--- src/rtl/prog_loader.sv ---
`default_nettype none
// +----------------------------------------------------------------------------+
// | Module      : prog_loader                                                  |
// | Description : Boot-time program loader. Parses a little-endian byte        |
// |               stream (word count, then words), writes each word into       |
// |               program memory and releases the core once the image is in.   |
// | Revision    : 1.0 - initial release                                        |
// +----------------------------------------------------------------------------+
module prog_loader #(
  parameter logic [31:0] BASE_ADDR      = 32'h0000_0000,
  parameter int          MAX_WORDS      = 1024,
  parameter logic [15:0] TIMEOUT_CYCLES = 16'd50000
) (
  input  logic        Clock,
  input  logic        nReset,
  input  logic [7:0]  inData,
  input  logic        inValid,
  output logic        inReady,
  output logic        memWrite,
  output logic [31:0] memAddr,
  output logic [31:0] memData,
  output logic        coreNReset,
  output logic        done,
  output logic        error
);

  // Word index must be able to hold MAX_WORDS itself (the post-increment value).
  localparam int          c_IDX_W = $clog2(MAX_WORDS + 1);
  localparam logic [31:0] c_MAX   = 32'(MAX_WORDS);

  typedef enum logic [2:0] {
    S_HEADER = 3'd0,
    S_DATA   = 3'd1,
    S_WRITE  = 3'd2,
    S_DONE   = 3'd3,
    S_ERROR  = 3'd4
  } state_t;

  state_t               r_state;
  logic [1:0]           r_lane;
  logic [31:0]          r_count;
  logic [c_IDX_W-1:0]   r_wordIdx;
  logic [15:0]          r_idle;
  logic                 r_started;

  logic                 w_xfer;
  logic [31:0]          w_hdrCount;
  logic [c_IDX_W-1:0]   w_nextIdx;
  logic                 w_lastWord;
  logic                 w_timeout;

  // Only the byte-collecting states accept data; the reset term keeps inReady low during reset.
  assign inReady    = nReset && ((r_state == S_HEADER) || (r_state == S_DATA));
  assign w_xfer     = inValid && inReady;
  // Full count as it will look once the 4th header byte lands.
  assign w_hdrCount = {inData, r_count[23:0]};
  assign w_nextIdx  = r_wordIdx + {{(c_IDX_W-1){1'b0}}, 1'b1};
  assign w_lastWord = (32'(w_nextIdx) == r_count);
  // A stall is only counted once the stream has started; zero disables it.
  assign w_timeout  = (TIMEOUT_CYCLES != 16'd0) && r_started && (r_idle == TIMEOUT_CYCLES);

  // Load sequencer: state, counters and all registered outputs.
  always_ff @(posedge Clock or negedge nReset) begin
    if (!nReset) begin
      r_state    <= S_HEADER;
      r_lane     <= 2'd0;
      r_count    <= 32'd0;
      r_wordIdx  <= '0;
      r_idle     <= 16'd0;
      r_started  <= 1'b0;
      memWrite   <= 1'b0;
      memAddr    <= BASE_ADDR;
      memData    <= 32'd0;
      coreNReset <= 1'b0;
      done       <= 1'b0;
      error      <= 1'b0;
    end else begin
      memWrite <= 1'b0;
      case (r_state)
        S_HEADER, S_DATA: begin
          if (w_timeout) begin
            r_state <= S_ERROR;
            error   <= 1'b1;
          end else if (w_xfer) begin
            r_idle    <= 16'd0;
            r_started <= 1'b1;
            r_lane    <= r_lane + 2'd1;
            if (r_state == S_HEADER) begin
              r_count[{r_lane, 3'b000} +: 8] <= inData;
              if (r_lane == 2'd3) begin
                if (w_hdrCount == 32'd0) begin
                  r_state    <= S_DONE;
                  done       <= 1'b1;
                  coreNReset <= 1'b1;
                end else if (w_hdrCount > c_MAX) begin
                  r_state <= S_ERROR;
                  error   <= 1'b1;
                end else begin
                  r_state <= S_DATA;
                end
              end
            end else begin
              memData[{r_lane, 3'b000} +: 8] <= inData;
              if (r_lane == 2'd3) begin
                r_state  <= S_WRITE;
                memWrite <= 1'b1;
              end
            end
          end else if (r_started && (TIMEOUT_CYCLES != 16'd0)) begin
            r_idle <= r_idle + 16'd1;
          end
        end
        S_WRITE: begin
          r_wordIdx <= w_nextIdx;
          memAddr   <= memAddr + 32'd4;
          if (w_lastWord) begin
            r_state    <= S_DONE;
            done       <= 1'b1;
            coreNReset <= 1'b1;
          end else begin
            r_state <= S_DATA;
          end
        end
        default: begin
          // DONE and ERROR are terminal; only nReset leaves them.
        end
      endcase
    end
  end

endmodule
`default_nettype wire

--- config.mk ---
export PLATFORM = asap7
export DESIGN_NAME = prog_loader
export DESIGN_NICKNAME = d
export VERILOG_FILES = /design/src/rtl/prog_loader.sv
export SDC_FILE = /design/constraint.sdc
export NUM_CORES = 1
export LEC_CHECK = 0
export BUFFER_PORTS_ARGS = -buffer_cell BUFx4_ASAP7_75t_R
export CELL_PAD_IN_SITES_DETAIL_PLACEMENT = 0
export CELL_PAD_IN_SITES_GLOBAL_PLACEMENT = 2
export CORE_MARGIN = 1
export CORE_UTILIZATION = 24
export CORNER = TC
export CTS_CLUSTER_DIAMETER = 8
export DETAILED_ROUTE_END_ITERATION = 10
export MAX_ROUTING_LAYER = M5
export PLACE_DENSITY_LB_ADDON = 0.1
export SLEW_MARGIN = 20
export SYNTH_ARGS = -nofsm -noshare
export SYNTH_HDL_FRONTEND = slang
export SYNTH_SLANG_ARGS = --single-unit
--- constraint.sdc ---
# times in ps, capacitances in fF
create_clock -name Clock -period 1015 [get_ports Clock]
set_input_delay 152.25 -clock Clock [delete_from_list [all_inputs] [get_ports Clock]]
set_output_delay 152.25 -clock Clock [all_outputs]
set_load 5 [all_outputs]
Word level (Yosys, flattened, before mapping)
Cells that the tools add are included.
{ "word_totals": {"ff_bits": 132, "output_inout_bits": 69, "wordCells": 86} }
{ "op_classes": {"addsub": 5, "order_cmp": 1, "n_eq_ne": 14, "n_shift": 2, "muxes": 31, "bitwise_logic": 2, "reduce_logical": 20} }
{ "op_table": {"columns": ["operator", "count"], "rows": [
  ["$bwmux W32", 2],
  ["$add A32 B3 Y32 const B", 1],
  ["$eq A11 B32 Y1", 1],
  ["$gt A32 B11 Y1 const B", 1],
  ["$logic_not A32 Y1", 1],
  ["$mux W16", 2],
  ["$shift A8 B7 Y32 const A", 1],
  ["$shiftx A8 B7 Y32", 1],
  ["$mux W3", 7],
  ["$mux W1", 17],
  ["$add A16 B1 Y16 const B", 1],
  ["$eq A16 B16 Y1 const B", 1],
  ["$ne A2 B2 Y1 const B", 7],
  ["$reduce_bool A2 Y1", 6],
  ["$add A11 B1 Y11 const B", 1],
  ["$reduce_and A3 Y1", 3],
  ["$reduce_and A4 Y1", 2],
  ["$neg A5 Y7", 1],
  ["$reduce_and A7 Y1", 1],
  ["$ne A3 B3 Y1 const B", 2],
  ["$pmux W3 S2", 1],
  ["$reduce_and A6 Y1", 1],
  ["$eq A3 B1 Y1 const B", 1],
  ["$eq A3 B2 Y1 const B", 1],
  ["other kinds (9)", 12]
]} }

Depth between registers and ports, before layout
Gate-level depths: netlist of run 1.
{ "depth": {"ltp_word": 8, "depth_mapped": 11, "mapped_depth_nobuf": 7} }

Least setup slack after synthesis of run 1
OpenSTA, ideal clock, no wires.
{ "synth_timing": {"path_type": "in2reg", "start": "in nReset", "end": "reg r_count[31]", "arrival_time_ps": 407.5, "required_time_ps": 996.2, "path_slack_ps": 588.7, "path_stages": 10, "path_buffers": 3, "path_cell_list": "NAND2x1 > OR2x2 > BUFx3 > OR3x1 > AO21x1 > OR2x2 > BUFx2 > BUFx2 > NAND2x1 > OA21x2"} }
{ "synth_between": {"elab_chain_len": 3} }
{ "synth_lines": {"columns": ["item", "line", "rtl"], "rows": [
  ["start, declared", "15", "input logic nReset,"],
  ["$logic_and A1 B1 Y1", "53", "assign inReady = nReset && ((r_state == S_HEADER) || (r_state == S_DATA));"],
  ["$logic_and A1 B1 Y1", "54", "assign w_xfer = inValid && inReady;"],
  ["$reduce_and A4 Y1 (no line)", null, null],
  ["end signal, assigned by index", "89", "r_count[{r_lane, 3'b000} +: 8] <= inData;"],
  ["end, declared", "41", "logic [31:0] r_count;"]
]} }
No other way between the ends.
A chain may end at the register's enable or synchronous reset.

Worst setup path after layout of run 1
{ "layout_timing": {"start": "in nReset", "end": "out inReady"} }
{ "layout_between": {"elab_chain_len": 1} }
{ "layout_lines": {"columns": ["item", "line", "rtl"], "rows": [
  ["$logic_and A1 B1 Y1", "53", null],
  ["end, declared", "18", "output logic inReady,"]
]} }
No other way between the ends.

==> flow_summary.yaml, run 1 <==
die:
  die_h_um: 21.85
  die_x_um: 21.85
  placementRows: 73
  initial_core_util: 0.2421
  fp.coreArea_um2: 390.6
  io_pins: 80
  dieArea_um2: 477.4
detailed_routing:
  num_vias: 6185
  vias_per_cell: 6.260
  wl_m3_um: 1005
  ant_nets: 0
  route.detailed.drc: 0
  drt_first_pass_iters: 3
  routedWlPerCell_um: 2.077
  finalWirelength_um: 2052
  m4_length_um: 120
  m2_length_um: 873
  drtIter0Drc: 145
clock_tree:
  htreeDepth: 4
  root_buffer: "BUFx4"
  holdBufCountCts: 0
  clock-sinks: 130
  cts_resized: 0
  cts_buffers: 17
  cts_buffer_depth: 2
  cts.clk_slew.worst_paths_ps: 14
  cts_setup_buffers: 0
  tritoncts: "built"
  clkLatencyLatePin_ps: 85
final_layout:
  nFillCells: 1805
  drive_gt1_frac: 0.2340
  fin_util: 0.2939
  nets: 841
  area_growth_pct: 21.38
  postLayoutCellArea_um2: 114.8
  n_antenna_cell: 0
grt:
  overflow: 0
  grt_pass1_wl_um: 3234
  grt_max_degree: 52
  grt_pass1_vias: 6026
  grt_usage: 0.07053
timing:
  fin_ws_ps: 586.9
  tightest_slew_ps: 166.3
  drv_slew: 0
  max_slew_margin: 0.4802
  finalSetupViolCount: 0
  hold_ws_ps: 59.22
  max_freq_mhz: 2336
  skew_ps: 5.897
  rsz0062_at_grt: "no"
  fin_crit_sh: 0.4218
  fin_setup_tns_ps: 0
  hold_viol_final: 0
  fin_crit_ps: 428.1
worst_hold_path:
  holdCritPathClass: "flop to flop"
setup_path:
  path_max_fanout: 33
  path_buf_inv: 2
  crit_top_cell: "BUFx4"
  cpMaxStageDelayCell: "BUFx4"
  critPathCaptureType: "primary output"
  cp_cell_sequence: "BUFx4 -> AND3x1 -> BUFx4"
  critPathKind: "input port to primary output"
  start_kind: "input port"
  crit_family: "buffers and inverters"
  arrival_ps: 276
  required_ps: 863
  critPathMaxStageDelay_ps: 48
run_status:
  status: "finished clean"
run:
  cap_violations: 0
placement:
  routabilityCongestion: 0.5795
  hpwl_um: 1456
  port_buffers: 77
  dpl_cell_area_um2: 109.9
  dp_slack_ps: 523.9
power_and_ir_drop:
  p_per_area_mw_per_mm2: 2414
  leakage_nw: 94.93
  peakVddDrop_uv: 1277
yosys:
  ys_types: 30
  syn_inst: 638
  ys_seq_area_frac: 0.5211
  avgSynthCellArea_um2: 0.1482
  synth_area_um2: 94.57
  ys_warn_count: 1
  ys_seq_elements: 130
==> cells in the final DEF, fill, tap and decap left out, types with 3 or more instances in the layout <==
cell type    instances
AND2x2              16
AND3x1              18
AND4x1              19
AND5x1               3
AO21x1              79
AOI21x1              5
BUFx10              18
BUFx2                3
BUFx4               78
DFFASRHQNx1        130
INVx1               88
INVx4                5
NAND2x1             28
NOR2x1              70
OA21x2              17
OAI21x1             10
OR2x2                9
OR3x1               33
OR4x1               15
OR5x1                8
TIEHIx1            130
XNOR2x2             31
XOR2x2               9
==> cell usage after synthesis <==
master | number | area share
NAND3x1 | 2 | 0.0034
TIEHIx1 | 1 | 0.00046
OA211x2 | 2 | 0.0025
OAI21x1 | 10 | 0.012
AND3x1 | 18 | 0.017
AOI21x1 | 5 | 0.0062
TIELOx1 | 1 | 0.00046
NAND2x2 | 1 | 0.0015
XNOR2x1 | 2 | 0.0037
OR5x1 | 8 | 0.0099
BUFx3 | 4 | 0.0037
NAND2x1 | 28 | 0.026
XOR2x2 | 9 | 0.015
INVx1 | 88 | 0.041
AND2x2 | 16 | 0.015
XNOR2x2 | 31 | 0.053
OR2x2 | 9 | 0.0083
OA21x2 | 17 | 0.018
OR3x2 | 1 | 0.0011
OR4x1 | 15 | 0.016
DFFASRHQNx1 | 130 | 0.52
AOI211x1 | 1 | 0.0019
AND4x1 | 19 | 0.021
OR3x1 | 33 | 0.031
NOR2x1 | 70 | 0.065
NOR3x1 | 2 | 0.0034
BUFx2 | 32 | 0.025
AO31x2 | 1 | 0.0025
AO21x1 | 79 | 0.073
AND5x1 | 3 | 0.0037
==> layout make-up <==
class                   count  area, um^2  area share
multi-input cells         382       38.67      0.3368
clock inverters             7      0.5832    0.005081
clock buffers              24       4.345     0.03785
flip-flops and latches    130       49.28      0.4293
repair buffers             79       8.034     0.06999
well taps                 146       4.257     0.03709
inverters                  88       3.849     0.03353
tie cells                 132       5.774     0.05030
==> metrics by stage <==
stage / instances / power [mW]
after global placement: 957 / 0.1275
after detailed placement: 957 / 0.1276
after CTS: 988 / 0.2813
final: 988 / 0.2771
after global routing: 988 / 0.2878
after floorplan: 768 / 0.1217
==> state kept, by name (all words and copies together), names as in the netlist <==
signal     cells
done           1
memAddr       30
r_idle        16
r_wordIdx     11
error          1
r_state        3
memWrite       1
memData       32
r_started      1
r_lane         2
r_count       32
==> layer usage <==
layer,part of all wire,GRT usage,up-vias
M6,0,-,0
M5,0.026,0.01507,0
M1,-,-,2322
M2,0.43,0.1241,3549
M7,0,-,-
M3,0.49,0.1067,251
M4,0.058,0.01920,63
==> kinds of logic (layout without fill, tap and decap cells) <==
group                     count (synthesis)  in the layout  synth area share
AOI/OAI and AO/OA                       115            115            0.1167
xor gates and xnor gates                 42             42           0.07154
buffers and inverters                   124            198           0.06907
DFF                                     130            130            0.5211
other                                     2            132         0.0009251
and+or+nand+nor                         225            225            0.2206
==> final timing paths <==
path / to / slack (ps) / cells after the start / startpoint
worst min register to register: error / 59 / 1 / error
max in group asynchronous: r_wordIdx[4] / 798 / 2 / nReset
worst min-delay path: error / 59 / 1 / error
min in group asynchronous: r_wordIdx[0] / 82 / 1 / nReset
worst max-delay path: inReady / 587 / 3 / nReset
worst max register to register: memAddr[31] / 602 / 7 / r_state[2]
==> power by group <==
group	internal, mW	total, mW	switching, mW
sequential	0.110	0.111	0.00104
clock	0.0893	0.152	0.0630
combinational	0.00345	0.0141	0.0106
total	0.202	0.277	0.0746
No activity file was read; power rests on OpenSTA's default activity.
==> inputs of run 2 (changes only) <==
clock period = 412 ps   (was 1015 ps; I/O delays follow)
==> flow_summary.yaml, run 2 (synthesis results as in run 1) <==
run_status:
  status: "finished clean"
power_and_ir_drop:
  leakage_nw: 98.18
  p_per_area_mw_per_mm2: 6101
  peakVddDrop_uv: 2187
  p_seq_frac: 0.384
  power.switching_mw: 0.1844
  p_clk_frac: 0.566
  swShare: 0.2598
  power.share.combinational: 0.050
  p_total_mw: 0.7098
  internal_power_mw: 0.5253
timing:
  fin_setup_tns_ps: 0
  tightest_slew_ps: 167.4
  rsz0062_at_grt: "no"
  max_freq_mhz: 2589
  finalSetupViolCount: 0
  hold_viol_final: 0
  skew_ps: 5.417
  drv_slew: 0
  fin_ws_ps: 25.69
  max_slew_margin: 0.4768
  fin_crit_sh: 0.9376
  fin_crit_ps: 386.3
clock_tree:
  cts.clk_slew.worst_paths_ps: 15
  htreeDepth: 4
  clkLatencyLatePin_ps: 86
  cts_buffers: 17
  clock-sinks: 130
  cts_buffer_depth: 2
  cts_resized: 0
  root_buffer: "BUFx4"
  cts_setup_buffers: 0
  tritoncts: "built"
  holdBufCountCts: 0
final_layout:
  nFillCells: 1815
  drive_gt1_frac: 0.2456
  final_cell_mix: "130 x DFFASRHQNx1, 130 x TIEHIx1, 88 x INVx1"
  reg_top3: "memData x32, r_count x32, memAddr x30"
  nets: 853
  area_growth_pct: 23.02
  n_antenna_cell: 0
setup_path:
  path_buf_inv: 0
  critPathCaptureType: "flop"
  cp_cell_sequence: "OR4x1 -> OR4x1 -> OR3x1 -> OR3x2 -> OR4x1 -> OR4x1 -> XNOR2x1"
  cpMaxStageDelayCell: "DFFASRHQNx1"
  crit_cells: 7
  path_max_fanout: 7
  critPathMaxStageDelay_ps: 72
  required_ps: 477
  crit_family: "simple AND/OR/NAND/NOR gates"
  critPathKind: "flop to flop"
  rr_worst_depth: 7
  arrival_ps: 452
  start_kind: "flop"
  crit_top_cell: "OR4x1"
detailed_routing:
  num_vias: 6210
  routedWlPerCell_um: 2.127
  finalWirelength_um: 2129
  drt_first_pass_iters: 3
  vias_per_cell: 6.204
  route.detailed.drc: 0
  ant_nets: 0
  drtIter0Drc: 100
grt:
  grt_usage: 0.07294
  overflow: 0
  grt_pass1_vias: 6079
  grt_max_degree: 80
  grt_pass1_wl_um: 3332
die:
  io_pins: 80
  die_h_um: 21.85
  dieArea_um2: 477.4
  die_x_um: 21.85
  placementRows: 73
  initial_core_util: 0.2421
  fp.coreArea_um2: 390.6
placement:
  hpwl_um: 1478
  port_buffers: 77
  routabilityCongestion: 0.5722
  dp_slack_ps: 22.96
worst_hold_path:
  hold_depth: 2
  holdCritPathClass: "input port to flop"
run:
  cap_violations: 0
-- run 2: changes by cell type in the layout (fill, tap and decap cells not counted), sizes merged --
cell	previous run	this run
INV	95	93
BUF	103	118
-- run 2: routing by layer --
layer / GRT usage / wire, um
M6: - / 0
M3: 0.1116 / 1052
M7: - / 0
M2: 0.1268 / 921
M5: 0.01625 / 61
M4: 0.01920 / 93
-- run 2: worst paths after layout --
kind                            start  slack [ps]          end
max                        memAddr[5]          26  memAddr[31]
min                         inData[0]          17  r_count[16]
max reg2reg                memAddr[5]          26  memAddr[31]
min in group asynchronous      nReset          36  memAddr[31]
min reg2reg                     error          57        error
max in group asynchronous      nReset         230   memData[0]
-- run 2: power groups by stage --
| stage | logic, mW | clock network (mW) | registers, mW |
|---|---|---|---|
| finish | 0.0352 | 0.402 | 0.273 |
| floorplan | 0.0212 | 0 | 0.278 |
| detailed placement | 0.0356 | 0 | 0.279 |
| global placement | 0.0353 | 0 | 0.279 |
| global route | 0.0382 | 0.426 | 0.272 |
| CTS | 0.0356 | 0.413 | 0.273 |
-- run 2: worst register-to-register path, stage delays in order, from the launching register on --
cell	delay [ps]
DFFASRHQNx1	72
OR4x1	40
OR4x1	49
OR3x1	45
OR3x2	51
OR4x1	50
OR4x1	46
XNOR2x1	14
-- run 2: per-stage QoR --
| step | hold WS, ps | instances | utilization | area, um^2 |
|---|---|---|---|---|
| after floorplan | 40.64 | 768 | - | 100.3 |
| after global placement | 56.82 | 969 | 0.2841 | 111.0 |
| after detailed placement | 56.81 | 969 | 0.2841 | 111.0 |
| after CTS | 11.67 | 1001 | 0.2978 | 116.3 |
| after global routing | 9.513 | 1001 | 0.2978 | 116.3 |
| final | 16.50 | 1001 | 0.2978 | 116.3 |
-- run 2: final cells by class --
class / count / area (um^2) / share of cell area
Multi-Input combinational cell: 382 / 38.67 / 0.3324
Clock inverter: 5 / 0.4374 / 0.003760
Tie cell: 132 / 5.774 / 0.04963
Inverter: 88 / 3.849 / 0.03309
Sequential cell: 130 / 49.28 / 0.4236
Clock buffer: 27 / 4.928 / 0.04236
Timing Repair Buffer: 91 / 9.142 / 0.07858
Tap cell: 146 / 4.257 / 0.03660
==> inputs of run 3 (changes only) <==
CTS_BUF_LIST = BUFx16f_ASAP7_75t_R   (was default)
PLACE_DENSITY = 0.61   (was default)
PLACE_DENSITY_LB_ADDON = default   (was 0.1)
==> flow_summary.yaml, run 3 (synthesis results as in run 1) <==
timing:
  finalSetupViolCount: 0
  max_slew_margin: 0.2497
  fin_setup_tns_ps: 0
  hold_viol_final: 0
  fin_crit_ps: 386.2
  max_freq_mhz: 2589
  fin_crit_sh: 0.9374
  tightest_slew_ps: 240.1
  drv_slew: 0
  skew_ps: 8.747
  rsz0062_at_grt: "no"
setup_path:
  path_buf_inv: 0
  path_max_fanout: 7
  crit_top_cell: "OR4x1"
  arrival_ps: 424
  start_kind: "flop"
  required_ps: 450
  cpMaxStageDelayCell: "DFFASRHQNx1"
  crit_cells: 7
  rr_worst_depth: 7
  critPathCaptureType: "flop"
  crit_family: "simple AND/OR/NAND/NOR gates"
  worst-r2r-setup-slack_ps: 26
  cp_cell_sequence: "OR4x1 -> OR4x1 -> OR3x1 -> OR3x2 -> OR4x1 -> OR4x1 -> XNOR2x1"
  critPathKind: "flop to flop"
  critPathMaxStageDelay_ps: 70
detailed_routing:
  ant_nets: 0
  routedWlPerCell_um: 1.950
  drtIter0Drc: 108
  num_vias: 6106
  drt_first_pass_iters: 3
  finalWirelength_um: 1950
  route.detailed.drc: 0
  vias_per_cell: 6.106
final_layout:
  nFillCells: 1822
  reg_top3: "memData x32, r_count x32, memAddr x30"
  drive_gt1_frac: 0.2447
  final_cell_mix: "130 x DFFASRHQNx1, 130 x TIEHIx1, 88 x INVx1"
  n_antenna_cell: 0
  area_growth_pct: 24.91
  nets: 852
die:
  die_h_um: 21.85
  initial_core_util: 0.2421
  placementRows: 73
  dieArea_um2: 477.4
  die_x_um: 21.85
  fp.coreArea_um2: 390.6
  io_pins: 80
worst_hold_path:
  hold_depth: 2
  holdCritPathClass: "input port to flop"
power_and_ir_drop:
  peakVddDrop_uv: 4067
  p_total_mw: 0.8005
  leakage_nw: 100.7
  p_per_area_mw_per_mm2: 6776
clock_tree:
  tritoncts: "built"
  htreeDepth: 4
  root_buffer: "BUFx16f"
  clkLatencyLatePin_ps: 63
  holdBufCountCts: 0
  cts.clk_slew.worst_paths_ps: 12
  cts_resized: 0
  clock-sinks: 130
  cts_buffers: 17
  cts_setup_buffers: 0
  cts_buffer_depth: 2
grt:
  grt_max_degree: 131
  grt_pass1_wl_um: 3090
  grt_pass1_vias: 5776
  grt_usage: 0.06686
  overflow: 0
placement:
  routabilityCongestion: 0.5650
  hpwl_um: 1319
  port_buffers: 77
run:
  cap_violations: 0
run_status:
  status: "finished clean"
==> run 3: cell count changes in the layout (fill, tap and decap cells not counted), sizes merged <==
cell	previous run	this run
BUF	118	107
INV	93	101
CKINVDC	0	2
==> run 3: routing by layer <==
layer	routed length, um	track usage
M2	892	0.1240
M3	920	0.09616
M4	85	0.01661
M5	51	0.01558
M6	0	-
M7	0	-
==> run 3: worst register-to-register path, stage by stage (launching register included) <==
cell and delay, ps:
DFFASRHQNx1 70, OR4x1 42, OR4x1 48, OR3x1 44, OR3x2 50, OR4x1 51, OR4x1 46, XNOR2x1 14
==> run 3: path summary, 6_finish.rpt <==
path,from,to
worst max-delay path,memAddr[6],memAddr[31]
worst min-delay path,inData[5],memData[21]
worst max register to register,memAddr[6],memAddr[31]
worst min register to register,error,error
max in group asynchronous,nReset,memData[8]
min in group asynchronous,nReset,memAddr[4]
==> run 3: where the power goes <==
part | switching (mW) | total (mW) | internal (mW)
Sequential | 0.00249 | 0.274 | 0.271
Clock | 0.193 | 0.492 | 0.299
Combinational | 0.0258 | 0.0346 | 0.00867
Total | 0.222 | 0.800 | 0.579
==> run 3: layout make-up <==
type	count	area (um^2)	share of cell area
Multi-Input combinational cell	382	38.67	0.3273
Tie cell	132	5.774	0.04888
Tap cell	146	4.257	0.03604
Clock inverter	15	1.735	0.01469
Clock buffer	17	5.453	0.04616
Sequential cell	130	49.28	0.4172
Timing Repair Buffer	90	9.113	0.07714
Inverter	88	3.849	0.03258
==> run 3: per-stage QoR <==
step | hold WS [ps] | instances | cell area, um^2 | utilization | worst slack [ps]
finish | 38.74 | 1000 | 118.1 | 0.3024 | 25.78
floorplan | 40.64 | 768 | 100.3 | - | 24.11
global route | 36.52 | 1000 | 118.1 | 0.3024 | 14.19
CTS | 34.31 | 1000 | 118.1 | 0.3024 | 24.90
global placement | 56.38 | 968 | 110.9 | 0.2840 | 29.81
detailed placement | 56.28 | 968 | 110.9 | 0.2840 | 27.91
